<file path="config.mk">
export PLATFORM = ihp-sg13g2
export DESIGN_NAME = cpu_sequencer
export DESIGN_NICKNAME = d
export VERILOG_FILES = /design/src/rtl/cpu_sequencer.sv
export SDC_FILE = /design/constraint.sdc
export NUM_CORES = 1
export LEC_CHECK = 0
export BUFFER_PORTS_ARGS = -buffer_cell sg13g2_buf_2
export CAP_MARGIN = 20
export CORE_AREA = 22 22 85 88
export DETAILED_ROUTE_END_ITERATION = 6
export DIE_AREA = 0 0 107 110
export SLEW_MARGIN = 40
export SYNTH_ARGS = -nofsm -noshare
export SYNTH_HDL_FRONTEND = slang
export SYNTH_SLANG_ARGS = --single-unit
</file>
<file path="constraint.sdc">
create_clock -name clk -period 1.13 [get_ports clk]
set_input_delay 0.0565 -clock clk [delete_from_list [all_inputs] [get_ports clk]]
set_output_delay 0.0565 -clock clk [all_outputs]
set_load 0.05 [all_outputs]
</file>
<file path="src/rtl/cpu_sequencer.sv">
// Eight-phase instruction sequencer for the VeriRISC CPU.
// Owns the phase counter and the sticky halt flag. Decodes phase, opcode and
// the ALU zero flag into the memory, IR, PC, accumulator and ALU strobes.
module cpu_sequencer #(
  parameter int unsigned NPHASE = 8
) (
  input  logic                      clk,
  input  logic                      rst_,
  input  logic                      en,
  input  logic [2:0]                opcode,
  input  logic                      zero,
  output logic [$clog2(NPHASE)-1:0] phase,
  output logic                      mem_rd,
  output logic                      load_ir,
  output logic                      halt,
  output logic                      inc_pc,
  output logic                      load_ac,
  output logic                      load_pc,
  output logic                      mem_wr
);

  // VeriRISC opcode encoding
  localparam logic [2:0] OpHlt = 3'd0;
  localparam logic [2:0] OpSkz = 3'd1;
  localparam logic [2:0] OpAdd = 3'd2;
  localparam logic [2:0] OpAnd = 3'd3;
  localparam logic [2:0] OpXor = 3'd4;
  localparam logic [2:0] OpLda = 3'd5;
  localparam logic [2:0] OpSto = 3'd6;
  localparam logic [2:0] OpJmp = 3'd7;

  typedef enum logic [2:0] {
    StInstAddr  = 3'd0,
    StInstFetch = 3'd1,
    StInstLoad  = 3'd2,
    StIdle      = 3'd3,
    StOpAddr    = 3'd4,
    StOpFetch   = 3'd5,
    StAluOp     = 3'd6,
    StStore     = 3'd7
  } phase_e;

  phase_e phase_q, phase_d;
  logic   halted_q, halted_d;
  logic   aluop;

  assign aluop = (opcode == OpAdd) || (opcode == OpAnd) ||
                 (opcode == OpXor) || (opcode == OpLda);
  assign phase = phase_q;

  // Phase counter and halt flag registers
  always_ff @(posedge clk or negedge rst_) begin
    if (!rst_) begin
      phase_q  <= StInstAddr;
      halted_q <= 1'b0;
    end else begin
      phase_q  <= phase_d;
      halted_q <= halted_d;
    end
  end

  // Advance one phase per enabled edge; HLT leaving OP_ADDR freezes at OP_FETCH
  always_comb begin
    phase_d  = phase_q;
    halted_d = halted_q;
    if (en && !halted_q) begin
      phase_d = phase_e'(phase_q + 3'd1);
      if ((phase_q == StOpAddr) && (opcode == OpHlt)) begin
        halted_d = 1'b1;
      end
    end
  end

  // Strobe decode from registered phase, halt flag, opcode and zero
  always_comb begin
    mem_rd  = 1'b0;
    load_ir = 1'b0;
    halt    = 1'b0;
    inc_pc  = 1'b0;
    load_ac = 1'b0;
    load_pc = 1'b0;
    mem_wr  = 1'b0;
    if (halted_q) begin
      halt = 1'b1;
    end else begin
      case (phase_q)
        StInstAddr:  ;
        StInstFetch: mem_rd = 1'b1;
        StInstLoad,
        StIdle: begin
          mem_rd  = 1'b1;
          load_ir = 1'b1;
        end
        StOpAddr: begin
          inc_pc = 1'b1;
          halt   = (opcode == OpHlt);
        end
        StOpFetch: mem_rd = aluop;
        StAluOp: begin
          mem_rd  = aluop;
          load_ac = aluop;
          inc_pc  = (opcode == OpSkz) && zero;
          load_pc = (opcode == OpJmp);
        end
        StStore: begin
          mem_rd  = aluop;
          load_ac = aluop;
          inc_pc  = (opcode == OpJmp);
          load_pc = (opcode == OpJmp);
          mem_wr  = (opcode == OpSto);
        end
        default: ;
      endcase
    end
  end

  // Memory is single-ported: read and write must never coincide
  always_comb begin
    assert (!(mem_rd && mem_wr));
  end

endmodule

</file>
======== Yosys cells after proc, flatten, opt, wreduce, memory -nomap -nowiden ========
Index checks and enable logic that the tools add are counted.
storage, ports and cells
  bits in read-only memories .............. 0
  latch bits .............................. 0
  memories ................................ 0
  register bits after elaboration ......... 4
  input bits .............................. 7
  memory bits (writable) .................. 0
  output and inout port bits .............. 10
operators by class
  equality and inequality tests ........... 14
  bitwise gates (word level) .............. 0
  mux-type cells .......................... 14
  add/subtract/negate cells ............... 1
  $mul .................................... 0
  reductions and logical operators ........ 13
  $lt $le $gt $ge ......................... 0
  shifts and indexed selects .............. 0
  divide/modulo/power cells ............... 0
operators by type and width
  cell                                                              number
  3-bit == test (second input constant)                             8
  3-bit by 2-bit == test with 1-bit output (second input constant)  4
  1-bit two-way mux                                                 12
  3-bit by 1-bit == test with 1-bit output (second input constant)  2
  3-bit OR reduction                                                2
  2-bit OR reduction                                                2
  3-bit by 1-bit adder with 3-bit output (second input constant)    1
  1-bit logical AND                                                 3
  3-bit logical NOT                                                 1
  1-bit logical OR                                                  3
  1-bit case mux with 3 select lines                                1
  1-bit case mux with 2 select lines                                1
  2-bit AND reduction                                               1
  1-bit logical NOT                                                 1

======== Depth between registers and ports, before layout ========
Gate-level depths: netlist of run 1.
  word-level depth ........................ 6
  depth in mapped cells ................... 3
  mapped depth without buffers ............ 3

======== Worst setup path before layout of run 1 ========
OpenSTA, ideal clock, no wires.
  path kind ............................... register to output
  start point ............................. register phase_q[1] (netlist: phase[1])
  end point ............................... output mem_wr
  buffers on the path ..................... 0
  cell stages (with the launch flop) ...... 4
  setup slack ............................. -0.202 ns
  required time ........................... 1.074 ns
  arrival time ............................ 1.275 ns
  cell sequence ........................... dfrbpq_1 -> nor2b_2 -> nand2_1 -> nor4_1
on the way
  longest elaborated chain between the ends .. 3
RTL lines
  what                      RTL line  text
  start: declaration        43        phase_e phase_q, phase_d;
  start signal: assignment  54        phase_q <= StInstAddr;
  start signal: assignment  57        phase_q <= phase_d;
  3-bit == test             86        case (phase_q)
  1-bit two-way mux         86
  1-bit two-way mux         83        if (halted_q) begin
  end: declaration          19        output logic mem_wr
Every way passes these cells.

======== Worst setup path in the final report of run 1 ========
  start point ............................. register phase_q[2] (netlist: phase[2])
  end point ............................... output inc_pc
on the way
  longest elaborated chain between the ends .. 3
  elaborated cells on any way between the ends .. 5
  classes of those cells .................. 3 x eq/ne; 2 x mux
RTL lines
  what                                  RTL line  text
  3-bit == test                         86
  1-bit case mux with 3 select lines *  86
  1-bit two-way mux *                   83
  end: declaration                      16        output logic inc_pc,
Mark *: on every way between the ends. The rest lies on a longest branch, timed or not.

==> results of run 1 <==
-- placed cells by master (no fill, tap or decap), drive strengths merged --
| master | n |
|---|---|
| a21oi | 1 |
| a221oi | 1 |
| and2 | 1 |
| buf | 19 |
| dfrbpq | 4 |
| inv | 4 |
| nand2 | 4 |
| nand3 | 3 |
| nand4 | 2 |
| nor2 | 5 |
| nor2b | 2 |
| nor4 | 1 |
| o21ai | 2 |
| or4 | 1 |
| xnor2 | 4 |
-- flip-flops by register name, indices dropped and copies added, names as in the netlist --
register,cells
phase,3
halted_q,1
-- routing by layer --
metal	wire length, um	track usage, %	vias up
Metal2	675	3.84	134
Metal4	0	0	0
Metal5	0	0	-
Metal3	787	3.76	0
Metal1	-	-	162
-- path summary, 6_finish.rpt --
| kind | cells past startpoint | slack [ns] | from | to |
|---|---|---|---|---|
| setup / recovery | 4 | 0.11 | phase[2]$_DFFE_PN0P_ | inc_pc |
| hold / removal | 1 | 0.12 | rst_ | phase[1]$_DFFE_PN0P_ |
| setup reg to reg | 3 | 0.34 | phase[2]$_DFFE_PN0P_ | halted_q$_DFFE_PN0P_ |
| hold reg to reg | 1 | 0.32 | phase[1]$_DFFE_PN0P_ | phase[1]$_DFFE_PN0P_ |
| max in group asynchronous | 1 | 0.99 | rst_ | phase[2]$_DFFE_PN0P_ |
| min in group clk | 3 | 0.12 | en | phase[2]$_DFFE_PN0P_ |
-- area by class of cell --
| type | count | area share, % |
|---|---|---|
| Multi-Input combinational cell | 27 | 41.9 |
| Sequential cell | 4 | 28.8 |
| Timing Repair Buffer | 16 | 21.3 |
| Clock buffer | 3 | 4.00 |
| Inverter | 4 | 4.00 |
-- logic make-up (layout without fill, tap and decap cells) --
logic type | after synthesis | count (layout) | synth area share, %
AO/OA/AOI/OAI | 4 | 4 | 8.39
XOR/XNOR | 4 | 4 | 11.7
buffers and inverters | 4 | 23 | 5.47
flip-flops | 4 | 4 | 39.4
AND/OR/NAND/NOR | 19 | 19 | 35.0
-- critical path, delay by kind of cell, from the launching register on --
family,cells,cell delay (ns)
and+or+nand+nor,2,0.35
DFF,1,0.26
buffers and inverters,1,0.17
AOI/OAI and AO/OA,1,0.05
-- metrics by stage --
stage / hold slack [ns] / worst slack (ns) / total power (uW)
6_report: 0.116 / 0.109 / 305
3_5_place_dp: 0.268 / 0.281 / 215
5_1_grt: 0.106 / 0.0414 / 323
3_3_place_gp: 0.261 / 0.315 / 215
2_1_floorplan: 0.154 / 0.0538 / 200
4_1_cts: 0.115 / 0.115 / 309
-- power by group --
group / switching [uW] / total (uW) / internal (uW)
logic: 15.2 / 24.8 / 9.59
registers: 1.48 / 188 / 187
clock network: 39.6 / 91.6 / 51.8
total: 56.3 / 305 / 248
==> results.md, run 1 <==
* Avg Synthesized Cell Area at 14.2 sq um
* Vias in the first global route at about 330
* Fraction of layout cells with a size suffix above 1 at a little over two fifths
* Chip height at roughly 110 um
* Worst-skew pair later-pin latency at between 0.1 and 0.15 ns
* Critical Path RT at ~1.1 ns
* Yosys Warn Count at 1
* TritonCTS clock tree: done
* Most frequent cell after synthesis: nor2_1
* Fin crit period at between 1 and 1.5 ns
* Synth area leader: dfrbpq_1
* Peak supply drop at ~0.0063 V
* Clock sinks at 4
* Ant diodes at 0
* Core Util, Final at roughly 17%
* Pins Over Slew Limit at 0
* Final Non-Filler Cells at between 50 and 60
* Syn Nets at between 40 and 50
* CP cell instances: nand4_1, or4_1, o21ai_1, buf_2
* Mapped Area at around 500 sq um
* Setup Viol. Count Final at 0
* Outcome: completed
* Tap Cells at 0
* Max-fanout violation count at 0
* Netlist cell types at 15
* Root Buffer: buf_2
* Area grow syn2layout at 36.9%
* Fin. Hold Viols at 0
* Post-synth top area share at around two fifths
* DRT Pass-1 Iters at 3
* First-pass GRT wire length at around 2100 um
* Core area at a little over 4000 sq um
* Cell Pwr Density at about 450 nW/um^2
* Initial antenna violation count at 0
* Placed inst area at roughly 650 sq um
* Worst EP arrival at roughly 0.96 ns
* DRC Markers at 0
* Critical path endpoint category: primary output
* GPL Wtd Cong at 0.502
* CTS Hold Bufs at 0
* Yosys reg bits at 4
* IO Pins at 17
* Crit Path Class: reg2out
* RSZ-0062 raised after global routing: false
* Critical Path Start Type: flip-flop
* Max Root-Sink Buffers at 2
* Finished Cell Area at just under 700 sq um
* Row count at 17
* Critical Path Fanout Max at 8
* Filler Cells Inserted at 320
* ANT nets after route at 0
* Total CTS buffers at 3
* Top FF cell, synth: dfrbpq_1
* Initial DRC Count at 40
* Top cells by area, synth: dfrbpq_1 (39%), xnor2_1 (12%), nor2_1 (7.3%), nand2_1 (5.8%), nand3_1 (5.5%)
* Initial Util at roughly an eighth
* WL final at approximately 1500 um
* Setup Buffers After CTS at 0
* Clock Pin Slew Worst Setup and Hold Paths at roughly 0.03 ns
* Mapped Cells at 35
* Area occupied by multi-input gates at 285 sq um
* Worst Tran Pin Value at approximately 0.15 ns
* Via density at between 5 and 6
* Largest net degree at the start of global routing at 9
* Total negative slack at 0 ns
* Sequential fraction of the synthesis area at about two fifths
* Hold Path Class: in2async
* DP Cell Count at slightly above 50
* Fmax at ~1000 MHz
* Die Span X at ~110 um
* Via count at between 200 and 300
* Input/output buffers at 16
* Register area at 196 sq um
* Final Cycle Share at 90.4%
* Post-CTS sizing at 0
* Nets at 63
* Clk_skew at 0.000549 ns
* DR WL/cell at approximately 27 um
* Worst slew margin at a little over nine tenths
* Crit-path slowest cell: dfrbpq_1
* Max-cap violation count at 0
* Post-synth top cells: nor2_1 (5), dfrbpq_1 (4), nand2_1 (4), xnor2_1 (4)
* Depth of the CTS H-tree at 1
* P_leak at approximately 0.21 uW
* Max incr delay on CP at approximately 0.26 ns
* Final HPWL DP at roughly 1200 um
* DIE AREA at about 12000 sq um
* All-Layer GR Usage at around 1.9%
* Gr ovfl total at 0
Note: power is estimated with default switching activity, not from simulation.
==> run 2, diff against run 1 <==
Settings changed: ABC_CLOCK_PERIOD_IN_PS from default to 1130, BUFFER_PORTS_ARGS -buffer_cell sg13g2_buf_2 to default, DONT_BUFFER_PORTS from default to 1.
==> run 2 against run 1 <==
  * Design area fell by 1.9%
  * Critical endpoint is now mem_rd
  * Largest cell class unchanged
  * Fmax rose by 0.90%
  * Clock power decreased by 7.1%
  * Via count is 6.8% lower
  * Worst hold slack worse by 0.10 ns
==> results.md, run 2 (synthesis gave the netlist of run 1 again) <==
* Outcome: completed
* Max incr delay on CP at 0.23 ns (-0.03 ns)
* DR WL/cell at 28.8 um (+6.4%)
* Root Buffer: buf_2
* Fraction of layout cells with a size suffix above 1 at 27.1% (-16 points)
* Clock sinks at 4 (unchanged)
* Total CTS buffers at 3 (unchanged)
* Fin. Hold Viols at 0 (unchanged)
* Peak supply drop at 0.00137 V (-78%)
* Critical path endpoint category: primary output
* Input/output buffers at 0 (-16)
* Largest net degree at the start of global routing at 8 (-1)
* IO Pins at 17 (unchanged)
* Fmax at 988 MHz (+0.90%)
* Finished Cell Area at 668 sq um (-1.9%)
* Max-cap violation count at 0 (unchanged)
* Depth of the CTS H-tree at 1 (unchanged)
* RSZ-0062 raised after global routing: false
* Die Span X at 107 um (unchanged)
* Final HPWL DP at 1220 um (-0.80%)
* Most frequent cells in the layout: nor2_1 (5), buf_2 (5)
* Clock Pin Slew Worst Setup and Hold Paths at 0.03 ns (about the same)
* TritonCTS clock tree: done
* Post-CTS sizing at 0 (unchanged)
* Total negative slack at 0 ns (unchanged)
* Worst Tran Pin Value at 0.255 ns (+0.105 ns)
* CTS Hold Bufs at 0 (unchanged)
* Setup Buffers After CTS at 0 (unchanged)
* DIE AREA at 11800 sq um (unchanged)
* Worst EP arrival at 0.96 ns (about the same)
* Cell Pwr Density at 429 nW/um^2 (-4.3%)
* Initial DRC Count at 29 (-28%)
* Pins Over Slew Limit at 0 (unchanged)
* Core area at 4040 sq um (unchanged)
* Tap Cells at 0 (unchanged)
* Worst slew margin at 89.8% (-4.2 points)
* Fin crit period at 1.01 ns (-0.00914 ns)
* Crit-path slowest cell: dfrbpq_1
* Critical Path RT at 1.07 ns (about the same)
* Max Root-Sink Buffers at 2 (unchanged)
* Ant diodes at 0 (unchanged)
* WL final at 1380 um (-5.4%)
* Max-fanout violation count at 0 (unchanged)
* GPL Wtd Cong at 0.497 (-0.98%)
* Placed inst area at 640 sq um (-1.9%)
* P_leak at 0.211 uW (+1.5%)
* Vias in the first global route at 287 (-14%)
* Row count at 17 (unchanged)
* DRC Markers at 0 (unchanged)
* Crit Path Class: reg2out
* ANT nets after route at 0 (unchanged)
* Nets at 57 (-9.5%)
* Max reg flops at 3 (unchanged)
* Worst-skew pair later-pin latency at 0.14 ns (about the same)
* Initial antenna violation count at 0 (unchanged)
* Critical Path Fanout Max at 7 (-1)
* DRT Pass-1 Iters at 4 (+1)
* First-pass GRT wire length at 1960 um (-8.4%)
* All-Layer GR Usage at 1.78% (-0.13 points)
* Clk_skew at 0.00285 ns (+0.00230 ns)
* CP cell instances: buf_1, a221oi_1, buf_2
* Area grow syn2layout at 34.3%
* Initial Util at 12.3% (unchanged)
* Setup Viol. Count Final at 0 (unchanged)
* Via density at 5.75 (+4.9%)
* Final Cycle Share at 89.6% (-0.81 points)
* Via count at 276 (-6.8%)
* Hold Path Class: in2async
* Chip height at 110 um (unchanged)
* Gr ovfl total at 0 (unchanged)
* Critical Path Start Type: flip-flop
## run 2: cell count changes in the layout (fill, tap and decap cells not counted)
cell and change:
buf_1 +4, buf_2 -14, buf_4 +1, buf_8 +3
## run 2: routing by layer
metal / global-route usage (%) / up-vias / routed length [um]
Metal3: 3.38 / 4 / 738
Metal1: - / 150 / -
Metal4: 0 / 0 / 21
Metal5: 0 / - / 0
Metal2: 3.76 / 122 / 624
## run 2: final timing paths
path	start	to	slack, ns	cells past startpoint
setup / recovery	phase[2]$_DFFE_PN0P_	mem_rd	0.12	3
max in group asynchronous	rst_	halted_q$_DFFE_PN0P_	1.09	0
hold reg to reg	phase[2]$_DFFE_PN0P_	phase[2]$_DFFE_PN0P_	0.35	1
hold / removal	rst_	phase[0]$_DFFE_PN0P_	0.02	0
setup reg to reg	phase[2]$_DFFE_PN0P_	halted_q$_DFFE_PN0P_	0.35	3
min in group clk	en	phase[1]$_DFFE_PN0P_	0.04	2
## run 2: final cells by class
type / count / area [sq um]
fillers: 312 / 3370
multi-input cells: 27 / 285
flip-flops and latches: 4 / 196
repair buffers: 10 / 132
clock buffers: 3 / 27.2
inverters: 4 / 27.2
## run 2: stage by stage
step | util (%) | power [uW] | cells | setup slack (ns) | hold slack, ns
2_1_floorplan | - | 200 | 35 | 0.0538 | 0.154
3_3_place_gp | 15.9 | 202 | 45 | 0.311 | 0.157
3_5_place_dp | 15.9 | 203 | 45 | 0.275 | 0.157
4_1_cts | 16.5 | 289 | 48 | 0.122 | 0.0133
5_1_grt | 16.5 | 295 | 48 | 0.0680 | 0.00709
6_report | 16.5 | 286 | 48 | 0.118 | 0.0151
## run 2: report_power, final
group / switching, uW / internal [uW]
logic: 8.73 / 3.95
registers: 1.47 / 187
clock network: 33.2 / 51.7
total: 43.4 / 243
## run 2: worst max-delay path: cells and delay by family (launching register included)
family | cells | cell delay, ns
flops | 1 | 0.23
compound gates | 1 | 0.18
buf+inv | 2 | 0.42
==> run 3, diff against run 2 <==
Settings changed: PLACE_DENSITY_LB_ADDON from default to 0.12.
==> run 3 against run 2 <==
  * Wire length increased by 5.7%
  * Final cell count unchanged
  * Flip-flop and latch count unchanged
  * Count of clock-buffer cells in the layout is the same
  * Register-to-register slack lost 0.03 ns
  * Global-route usage up 0.12 points
  * Worst setup slack better by 0.022 ns
  * Sequential share of layout area is 0.24 points higher
  * Fmax rose by 2.2%
  * Design area is 0.82% lower
  * Largest cell class unchanged
==> results.md, run 3 (synthesis gave the netlist of run 1 again) <==
* Outcome: completed
* Critical Path RT at 1.07 ns (about the same)
* Wire length on Metal4 at 0 um (-100%)
* Flop pwr share at 65.5% (-0.4 points)
* Power share of the combinational group at 4.5% (about the same)
* Setup Buffers After CTS at 0 (unchanged)
* TritonCTS clock tree: done
* P_leak at 0.212 uW (+0.48%)
* Final Cycle Share at 87.7% (-1.9 points)
* Dpl ws at 0.295 ns (+0.0194 ns)
* DRC Markers at 0 (unchanged)
* Commonest non-fill, non-tap cell in the layout: buf_2
* WL final at 1460 um (+5.7%)
* Critical Path Stages at 4 (+1)
* Routed Metal2 length at 802 um (+29%)
* Clock sinks at 4 (unchanged)
* Most frequent cells in the layout: buf_2 (6), nor2_1 (5)
* Power Internal at 243 uW (about the same)
* ANT nets after route at 0 (unchanged)
* Clk pwr share at 30.0% (+0.3 points)
* Post-CTS sizing at 0 (unchanged)
* Tap Cells at 0 (unchanged)
* R2R depth at 3 (unchanged)
* Max incr delay on CP at 0.26 ns (+0.03 ns)
* Crit Path Class: reg2out
* Final worst slack at 0.139 ns (+0.0216 ns)
* Total CTS buffers at 3 (unchanged)
* Pins Over Slew Limit at 0 (unchanged)
* Ant diodes at 0 (unchanged)
* Max reg flops at 3 (unchanged)
* CP Buf/Inv Count at 1 (-1)
* DP Cell Count at 45 (unchanged)
* Core Util, Final at 16.4% (-0.13 points)
* Die Span X at 107 um (unchanged)
* Final HPWL DP at 1260 um (+2.9%)
* Sw Share at 15.6% (+0.42 points)
* Core area at 4040 sq um (unchanged)
* Crit-path slowest cell: dfrbpq_1
* Depth of the CTS H-tree at 1 (unchanged)
* Chip height at 110 um (unchanged)
* Worst EP arrival at 0.93 ns (-0.03 ns)
* Initial DRC Count at 19 (-34%)
* Max-cap violation count at 0 (unchanged)
* Net Switching at 44.8 uW (+3.3%)
* Initial antenna violation count at 0 (unchanged)
* Worst slew margin at 91.1% (+1.3 points)
* Fin crit period at 0.991 ns (-0.0216 ns)
* Root Buffer: buf_2
* Gr ovfl total at 0 (unchanged)
* Hold Path Class: in2async
* Initial Util at 12.3% (unchanged)
* CP cell instances: nand4_1, or4_1, o21ai_1, buf_8
* Worst Tran Pin Value at 0.223 ns (-0.0321 ns)
* Via density at 5.63 (-2.2%)
* Input/output buffers at 0 (unchanged)
* Critical path endpoint category: primary output
* Critical Path Start Type: flip-flop
* GPL Wtd Cong at 0.479 (-3.6%)
* Vias in the first global route at 314 (+9.4%)
* DR top layer: Metal3
* Setup Viol. Count Final at 0 (unchanged)
* DR WL/cell at 30.5 um (+5.7%)
* IO Pins at 17 (unchanged)
* DRT Pass-1 Iters at 2 (-2)
* Largest net degree at the start of global routing at 9 (+1)
* Clk_skew at 0.00300 ns (+0.000147 ns)
* Peak supply drop at 0.00219 V (+60%)
* Top delay family on crit path: simple AND/OR/NAND/NOR gates
* Fraction of layout cells with a size suffix above 1 at 27.1% (unchanged)
* Area grow syn2layout at 33.2%
* Max-fanout violation count at 0 (unchanged)
* Finished Cell Area at 662 sq um (-0.82%)
* Metal3 wire len at 659 um (-11%)
* Worst-skew pair later-pin latency at 0.13 ns (about the same)
* Max Root-Sink Buffers at 2 (unchanged)
* Worst R2R Start: phase[2]$_DFFE_PN0P_
* CTS Hold Bufs at 0 (unchanged)
* Total negative slack at 0 ns (unchanged)
* Fmax at 1010 MHz (+2.2%)
* Cell Pwr Density at 434 nW/um^2 (+1.3%)
* Placed inst area at 635 sq um (-0.85%)
* Row count at 17 (unchanged)
* First-pass GRT wire length at 2230 um (+14%)
* RSZ-0062 raised after global routing: false
* DIE AREA at 11800 sq um (unchanged)
* Worst Setup SP: phase[2]$_DFFE_PN0P_
* Final Non-Filler Cells at 48 (unchanged)
* Critical Path Fanout Max at 8 (+1)
* Clock Pin Slew Worst Setup and Hold Paths at 0.03 ns (about the same)
* Fin. Hold Viols at 0 (unchanged)
* All-Layer GR Usage at 1.90% (+0.12 points)
* Nets at 57 (unchanged)
* Via count at 270 (-2.2%)
## run 3: area by class of cell
| type | instances | area [sq um] |
|---|---|---|
| clock buffer | 3 | 27.2 |
| fill | 308 | 3380 |
| inverter | 4 | 27.2 |
| multi-input combinational | 27 | 285 |
| sequential | 4 | 196 |
| timing repair buffer | 10 | 127 |
## run 3: final timing paths
path / to / slack, ns
max: inc_pc / 0.14
min: phase[2]$_DFFE_PN0P_ / 0.02
max reg2reg: halted_q$_DFFE_PN0P_ / 0.32
min reg2reg: phase[1]$_DFFE_PN0P_ / 0.32
max in group asynchronous: halted_q$_DFFE_PN0P_ / 1.09
min in group clk: phase[2]$_DFFE_PN0P_ / 0.05
## run 3: through the flow
stage | total power [uW] | hold slack [ns]
2_1_floorplan | 200 | 0.154
3_3_place_gp | 203 | 0.157
3_5_place_dp | 203 | 0.158
4_1_cts | 291 | 0.0142
5_1_grt | 300 | 0.00450
6_report | 288 | 0.0168
## run 3: layer usage
metal | track usage [%] | vias to the layer above
Metal1 | - | 149
Metal2 | 4.62 | 121
Metal3 | 3.12 | 0
Metal4 | 0 | 0
Metal5 | 0 | -
## run 3: power by group through the flow
stage / combinational [uW] / sequential (uW) / clock [uW]
2_1_floorplan: 7.20 / 193 / 0
3_3_place_gp: 12.5 / 190 / 0
3_5_place_dp: 12.9 / 190 / 0
4_1_cts: 13.0 / 189 / 89.2
5_1_grt: 14.5 / 189 / 97.5
6_report: 12.8 / 188 / 86.3
